[config.mk]
export PLATFORM = ihp-sg13g2
export DESIGN_NAME = fb_swap_ctrl
export DESIGN_NICKNAME = d
export VERILOG_FILES = /design/src/rtl/fb_swap_ctrl.sv
export SDC_FILE = /design/constraint.sdc
export NUM_CORES = 1
export LEC_CHECK = 0
export ABC_AREA = 1
export BUFFER_PORTS_ARGS = -buffer_cell sg13g2_buf_2
export CORE_MARGIN = 25
export CORE_UTILIZATION = 25
export CTS_BUF_LIST = sg13g2_buf_8
export DETAILED_ROUTE_END_ITERATION = 10
export GPL_TIMING_DRIVEN = 0
export PLACE_DENSITY = 0.46
export SYNTH_ARGS = -nofsm -noshare
export SYNTH_HDL_FRONTEND = slang
export SYNTH_SLANG_ARGS = --single-unit
[constraint.sdc]
create_clock -name i_clk -period 2 [get_ports i_clk]
set_input_delay 0.4 -clock i_clk [delete_from_list [all_inputs] [get_ports i_clk]]
set_output_delay 0.4 -clock i_clk [all_outputs]
set_load 0.05 [all_outputs]
[src/rtl/fb_swap_ctrl.sv]
// fb_swap_ctrl: 2/3-deep framebuffer controller with tear-free swaps and coordinate-to-address mapping
// Ports: i_clk, i_reset (sync, active-high); i_new_frame vblank pulse;
//   i_out_x/i_out_y -> o_rd_addr/o_rd_valid (display read, registered);
//   i_render_x/i_render_y/i_render_we -> o_wr_addr/o_wr_en (renderer write, registered);
//   i_render_done/o_render_ack frame handshake; o_stall finished frame waiting for a swap;
//   o_disp_buf/o_rend_buf buffer indices; o_frames_repeated vblanks without a fresh frame.
// Macro FB_STATS_EN builds the saturating repeat counter; otherwise o_frames_repeated is 0.
module fb_swap_ctrl #(
  parameter int SCREEN_W = 320,
  parameter int SCREEN_H = 240,
  parameter int COORD_W = 9,
  parameter int NUM_BUFS = 3,
  parameter int ADDR_W = $clog2(NUM_BUFS * SCREEN_W * SCREEN_H)
) (
  input  logic               i_clk,
  input  logic               i_reset,
  input  logic               i_new_frame,
  input  logic [COORD_W-1:0] i_out_x,
  input  logic [COORD_W-1:0] i_out_y,
  output logic [ADDR_W-1:0]  o_rd_addr,
  output logic               o_rd_valid,
  input  logic [COORD_W-1:0] i_render_x,
  input  logic [COORD_W-1:0] i_render_y,
  input  logic               i_render_we,
  output logic [ADDR_W-1:0]  o_wr_addr,
  output logic               o_wr_en,
  input  logic               i_render_done,
  output logic               o_render_ack,
  output logic               o_stall,
  output logic [1:0]         o_disp_buf,
  output logic [1:0]         o_rend_buf,
  output logic [7:0]         o_frames_repeated
);
  if (NUM_BUFS != 2 && NUM_BUFS != 3) begin : g_bad_bufs
    $error("fb_swap_ctrl: NUM_BUFS must be 2 or 3");
  end
  localparam bit TRI = NUM_BUFS == 3;
  localparam logic [COORD_W:0] LIM_X = (COORD_W+1)'(SCREEN_W);
  localparam logic [COORD_W:0] LIM_Y = (COORD_W+1)'(SCREEN_H);
  typedef enum logic [2:0] {RENDERING, WAIT_SWAP, SWAP, ACK, DRAIN} state_t;
  state_t r_state, w_next;
  logic [1:0] r_disp, r_rend, r_ready, r_free;
  logic [1:0] w_disp, w_rend, w_ready, w_free, w_rend_rot, w_ready_rot;
  logic r_rv, w_rv, w_rv_rot, w_rot, w_dswap, w_tswap;
  logic r_ack, r_stall, r_rd_valid, r_wr_en;
  logic [ADDR_W-1:0] r_rd_addr, r_wr_addr;
  logic w_rd_ok, w_wr_ok;
  function automatic logic [ADDR_W-1:0] f_addr(input logic [1:0] b, input logic [COORD_W-1:0] x,
                                               input logic [COORD_W-1:0] y, input logic ok);
    f_addr = ADDR_W'(b) * ADDR_W'(SCREEN_W * SCREEN_H)
           + (ok ? ADDR_W'(y) * ADDR_W'(SCREEN_W) + ADDR_W'(x) : '0);
  endfunction
  assign w_rd_ok = {1'b0, i_out_x} < LIM_X && {1'b0, i_out_y} < LIM_Y;
  assign w_wr_ok = {1'b0, i_render_x} < LIM_X && {1'b0, i_render_y} < LIM_Y;
  // Triple-buffer rotation happens on the cycle done is accepted, so a coincident
  // new_frame can already show the fresh frame; SWAP only spaces out the ack.
  always_comb begin
    w_next = r_state;
    w_rot = 1'b0;
    w_dswap = 1'b0;
    case (r_state)
      RENDERING: begin
        w_rot = TRI && i_render_done;
        w_dswap = !TRI && i_render_done && i_new_frame;
        w_next = !i_render_done ? RENDERING : TRI ? SWAP : i_new_frame ? ACK : WAIT_SWAP;
      end
      WAIT_SWAP: begin
        w_dswap = i_new_frame;
        w_next = i_new_frame ? ACK : WAIT_SWAP;
      end
      SWAP: w_next = ACK;
      ACK: w_next = DRAIN;
      DRAIN: w_next = i_render_done ? DRAIN : RENDERING;
      default: w_next = RENDERING;
    endcase
    w_rend_rot = w_rot ? (r_rv ? r_ready : r_free) : r_rend;
    w_ready_rot = w_rot ? r_rend : r_ready;
    w_rv_rot = w_rot | r_rv;
    w_tswap = TRI && i_new_frame && w_rv_rot;
    w_disp = w_dswap ? r_rend : w_tswap ? w_ready_rot : r_disp;
    w_rend = w_dswap ? r_disp : w_rend_rot;
    w_ready = w_ready_rot;
    w_free = w_tswap ? r_disp : r_free;
    w_rv = w_rv_rot & ~w_tswap;
  end
  always_ff @(posedge i_clk) begin
    if (i_reset) begin
      r_state <= RENDERING;
      r_disp <= 2'd0;
      r_rend <= 2'd1;
      r_ready <= 2'd0;
      r_free <= 2'd2;
      r_rv <= 1'b0;
      r_ack <= 1'b0;
      r_stall <= 1'b0;
      r_rd_addr <= '0;
      r_rd_valid <= 1'b0;
      r_wr_addr <= '0;
      r_wr_en <= 1'b0;
    end else begin
      r_state <= w_next;
      r_disp <= w_disp;
      r_rend <= w_rend;
      r_ready <= w_ready;
      r_free <= w_free;
      r_rv <= w_rv;
      r_ack <= w_next == ACK;
      r_stall <= w_next == WAIT_SWAP;
      r_rd_addr <= f_addr(r_disp, i_out_x, i_out_y, w_rd_ok);
      r_rd_valid <= w_rd_ok;
      r_wr_addr <= f_addr(r_rend, i_render_x, i_render_y, w_wr_ok);
      r_wr_en <= i_render_we && w_wr_ok && r_state == RENDERING;
    end
  end
`ifdef FB_STATS_EN
  logic [7:0] r_rep;
  always_ff @(posedge i_clk) begin
    if (i_reset) r_rep <= '0;
    else if (i_new_frame && w_disp == r_disp && r_rep != 8'hff) r_rep <= r_rep + 8'd1;
  end
  assign o_frames_repeated = r_rep;
`else
  assign o_frames_repeated = '0;
`endif
  assign o_rd_addr = r_rd_addr;
  assign o_rd_valid = r_rd_valid;
  assign o_wr_addr = r_wr_addr;
  assign o_wr_en = r_wr_en;
  assign o_render_ack = r_ack;
  assign o_stall = r_stall;
  assign o_disp_buf = r_disp;
  assign o_rend_buf = r_rend;
endmodule
==> metrics.txt, run 1 <==
Placement Cell Area=7530 sq um; starting density of the core=25.8%; CP arrival=2050 ps; setup_tns=0 ps; PortBufs=80; maximum clock insertion buffer count=2; Max Cap Viol=0; # fillers=1668; max-slew violation count=0; dpl ws=-390 ps; DR WL Metal4=109 um; Synth Cell Area=6340 sq um; full die area=43800 sq um; CTS root buffer=buf_8; # diodes=0; Synth Area per Inst=13.4 sq um; RePlAce Congestion=0.535; residual DRC count=0; total power draw=3.01 mW; initial antenna violation count=0; vias in the first global route=3349; unrepaired setup endpoints after global routing=yes; post-synthesis sequential area ratio=40.2%; share of the synthesized area in the top cell type=40.2%; status=completed; post-detail-place hpwl=11000 um; warnings from Yosys=1; DRT iter0 DRCs=88; static leakage=1030 nW; Yosys top cell by area=dfrbpq_1; Rel. slew slack=91.9%; CP Max Fanout=4; via count=3310; critical path class=input pin to flip-flop; CTS tree=done; min cycle time layout=1990 ps; Worst EP required=2060 ps; pins over their fanout limit=0; layout net count=738; H-tree levels=3; number of I/O pins=93; drt wl/cell=19.8 um; CTS Hold Bufs=0; gr usage total=4.19%; Metal3 wire length=5970 um; share of cells above drive strength 1=24.7%; first-pass GRT wire length=21200 um; die width=209 um; DRT Wirelength=13900 um; Yosys cell types=28; die height=209 um; Clk Latency, worst-skew pair=180 ps; vias per std cell=4.74; CTS Buf Count=9; final count of negative-setup-slack endpoints=0; CP endpoint kind=flip-flop; wl on Metal2=7780 um; post-synthesis cell count=473; setup ws final=8.52 ps; Worst IR Drop VDD=4.01 mV; largest net degree at the start of global routing=9; core area=24500 sq um; top cells by area, synth=dfrbpq_1, nand2_1, xnor2_1, nor2_1, nand3_1; fin area=8690 sq um; Multi-input gate area=3490 sq um; fmax=502 MHz; most frequent cells after synthesis=nand2_1, dfrbpq_1, nor2_1, inv_1, nand3_1; most frequent cell after synthesis=nand2_1; final hold vios=0; critical path launch point type=input pin; final clock skew=2.63 ps; min-delay worst type=flip-flop to flip-flop; clock sinks=52; register clock-pin slew on the reported worst setup and hold paths=30 ps; most common flop cell mapped by yosys=dfrbpq_1; Final period util=99.6%; grt ovf=0; Seq cells post-synth=52; ANT nets after route=0; Pwr Density=346 nW/um^2; Slew @ Worst Pin=204 ps; Area growth syn-to-layout=37.1%; # Taps=0; Core Rows=41; DRT Pass-1 Iters=4; Reg area=2550 sq um
cells in the final DEF (no fill, tap or decap):
cell,instances
a21oi_1,22
a21oi_2,6
a221oi_1,1
buf_1,81
buf_16,5
buf_2,74
buf_4,3
buf_8,18
dfrbpq_1,52
inv_1,40
inv_2,7
mux2_1,1
nand2_1,71
nand2_2,37
nand2b_1,15
nand2b_2,3
nand3_1,30
nand3b_1,2
nand4_1,2
nor2_1,43
nor2_2,16
nor2b_1,26
nor2b_2,2
nor3_1,7
nor3_2,1
o21ai_1,27
or2_2,1
tiehi,52
tielo,8
xnor2_1,28
xor2_1,18
flip-flops by register name (all words and copies together), names as in the netlist, 2 cells and up:
signal and count:
r_free 2, o_rend_buf 2, r_state 3, o_wr_addr 18, o_rd_addr 18, r_ready 2, o_disp_buf 2
power breakdown:
part	internal, mW	total (mW)	switching (mW)
clock network	0.337	0.600	0.262
registers	1.54	1.57	0.0283
logic	0.324	0.845	0.520
total	2.20	3.01	0.810
layer usage:
| metal | GRT usage, % | vias up | part of all wire (%) |
|---|---|---|---|
| Metal2 | 10.3 | 1364 | 56 |
| Metal1 | - | 1915 | - |
| Metal5 | 0 | - | 0 |
| Metal3 | 6.82 | 31 | 43 |
| Metal4 | 0 | 0 | 0.79 |
path summary, 6_finish.rpt:
path | end | startpoint | cells after the start | slack [ps]
setup / recovery | o_wr_addr[17] | i_render_x[7] | 19 | 9
hold / removal | r_state[2] | r_state[0] | 2 | 330
setup reg to reg | o_wr_addr[17] | o_rend_buf[0] | 18 | 260
hold reg to reg | r_state[2] | r_state[0] | 2 | 330
through the flow:
stage	hold WS, ps	cells	utilization, %
4_1_cts	334	686	33.6
6_report	334	699	35.4
3_3_place_gp	297	611	30.5
5_1_grt	343	699	35.4
2_1_floorplan	290	531	-
3_5_place_dp	319	617	30.7
final cells by class:
cell class | count | share of cell area, %
Multi-Input combinational cell | 359 | 40.1
Sequential cell | 52 | 29.3
Timing Repair Buffer | 155 | 17.4
Tie cell | 60 | 5.01
Inverter | 43 | 2.84
Buffer | 17 | 2.61
Clock buffer | 9 | 2.44
Clock inverter | 4 | 0.250
timing repair:
item                                   in CTS  in global routing
setup buffers                              57                 24
endpoints found under the hold margin       0                  0
pin swaps                                  24                 63
gates resized for setup                    13                 50
setup endpoints to repair                   4                 17
logic make-up after synthesis:
family                    after synthesis  share of synthesized area [%]
muxes                                   1                          0.286
xor gates and xnor gates               46                           10.5
buffers and inverters                  60                           6.70
DFF                                    52                           40.2
other                                   2                          0.229
AOI/OAI and AO/OA                      56                           8.44
and+or+nand+nor                       256                           33.6
critical path: stages:
cell and delay, ps:
buf_8 50, xor2_1 140, nand2_2 90, nand2_2 40, a21oi_2 70, nor2_2 100, nand3_1 150, inv_2 50
nand2_2 50, or2_2 160, nor2_2 110, nor2_2 60, nor2_2 50, nand2_2 70, xor2_1 140, nand3_1 140
nand3_1 70, nand2_2 60, nor2_2 40
Power figures use the tool's default switching activity.
==> run 2: changes to the inputs <==
SETUP_SLACK_MARGIN = 0.1   (was not set)
==> run 2 against run 1 <==
Compared with the run above: routed wire length is 9.5% higher; core utilization is 0.96 points higher; the run now ends with setup timing unresolved; count of clock-buffer cells in the layout stayed put; worst setup slack worse by 250 ps; sequential power barely moved; critical path type unchanged.
==> metrics.txt, run 2 (synthesized netlist as in run 1, its figures left out) <==
status=finished with violations; violated checks=setup timing; Placement Cell Area=7580 sq um; Pwr Density=345 nW/um^2; fin area=8930 sq um; die width=209 um; residual DRC count=0; Core Rows=41; gr usage total=4.56%; ANT nets after route=0; drt wl/cell=20.6 um; DRT Wirelength=15200 um; DRT iter0 DRCs=121; Worst IR Drop VDD=7.88 mV; Metal3 wire length=6240 um; Worst EP required=2050 ps; CP Max Fanout=3; number of I/O pins=93; Clk Latency, worst-skew pair=180 ps; hold path depth=2; PortBufs=80; Slew @ Worst Pin=214 ps; register clock-pin slew on the reported worst setup and hold paths=30 ps; min cycle time layout=2240 ps; die height=209 um; clock sinks=52; static leakage=1010 nW; pins over their fanout limit=0; final hold vios=0; starting density of the core=25.8%; CTS tree=done; maximum clock insertion buffer count=2; DR WL Metal4=422 um; max-slew violation count=0; vias in the first global route=3594; CTS root buffer=buf_8; post-detail-place hpwl=11100 um; dpl ws=-372 ps; # Taps=0; wl on Metal2=8520 um; # diodes=0; CTS Buf Count=9; critical path launch point type=input pin; Area growth syn-to-layout=40.8%; Final period util=112%; worst r2r path cells=18; H-tree levels=3; final core utilization=36.4%; via count=3527; vias per std cell=4.78; Worst R2R Setup Slack=280 ps; RePlAce Congestion=0.555; critical path class=input pin to flip-flop; final clock skew=4.58 ps; core area=24500 sq um; Rel. slew slack=91.5%; CP arrival=2290 ps; grt ovf=0; CTS Hold Bufs=0; leading cell type in the layout, fill and taps excluded=buf_1; min-delay worst type=flip-flop to flip-flop; largest net degree at the start of global routing=9; setup_tns=-773 ps; final count of negative-setup-slack endpoints=6; DRT Pass-1 Iters=4; Max Cap Viol=0; initial antenna violation count=0; fmax=445 MHz; CP endpoint kind=flip-flop; # fillers=1683; first-pass GRT wire length=22900 um; layout net count=777; setup ws final=-245 ps; full die area=43800 sq um; unrepaired setup endpoints after global routing=yes; share of cells above drive strength 1=25.2%; most frequent cells in the layout=buf_1, buf_2, nand2_1
-- run 2: cell count changes in the layout (fill, tap and decap cells not counted), sizes merged --
| cell | previous run | this run |
|---|---|---|
| buf | 181 | 220 |
-- run 2: worst max-delay path, cell delays in order --
cell	delay (ps)
buf_8	50
xor2_1	110
buf_1	90
buf_1	70
buf_1	60
buf_1	60
buf_1	70
buf_1	70
buf_2	70
buf_2	70
buf_1	60
buf_1	70
buf_1	60
buf_2	70
buf_2	70
buf_1	60
buf_2	70
buf_2	70
buf_2	70
buf_2	70
buf_2	70
buf_2	70
buf_1	70
buf_2	80
buf_2	70
nor2_2	30
nor3_2	90
-- run 2: cell type report --
type	instances	area, sq um	area share (%)
multi-input cells	359	3480	39.0
flip-flops and latches	52	2550	28.5
repair buffers	194	1760	19.7
tie cells	60	435	4.88
inverters	43	243	2.72
plain buffers	17	227	2.54
clock buffers	9	212	2.38
clock inverters	4	21.8	0.244
-- run 2: worst paths after layout --
| path | start | end |
|---|---|---|
| hold / removal | r_state[0] | r_state[2] |
| hold reg to reg | r_state[0] | r_state[2] |
| setup / recovery | i_render_x[7] | o_wr_addr[7] |
| setup reg to reg | o_rend_buf[0] | o_wr_addr[17] |
-- run 2: power breakdown --
part	total, mW	switching [mW]	internal, mW
Clock	0.614	0.275	0.338
Sequential	1.57	0.0287	1.54
Combinational	0.900	0.546	0.353
-- run 2: what timing repair did --
action,4_1_cts,5_1_grt
pin swaps,39,24
endpoints found under the setup margin,6,11
gates resized for setup,20,45
setup buffers,92,16
-- run 2: per-layer routing --
layer   track usage [%]  part of all wire (%)  vias to the layer above
Metal5                0                     0                        -
Metal4            0.206                   2.8                        0
Metal3             7.18                    41                       53
Metal2             11.3                    56                     1487
Metal1                -                     -                     1987
-- run 2: through the flow --
stage	hold slack [ps]	power, mW	cells
2_1_floorplan	290	2.13	531
3_3_place_gp	298	2.32	611
3_5_place_dp	298	2.33	617
4_1_cts	306	3.06	722
5_1_grt	322	3.26	738
6_report	307	3.08	738
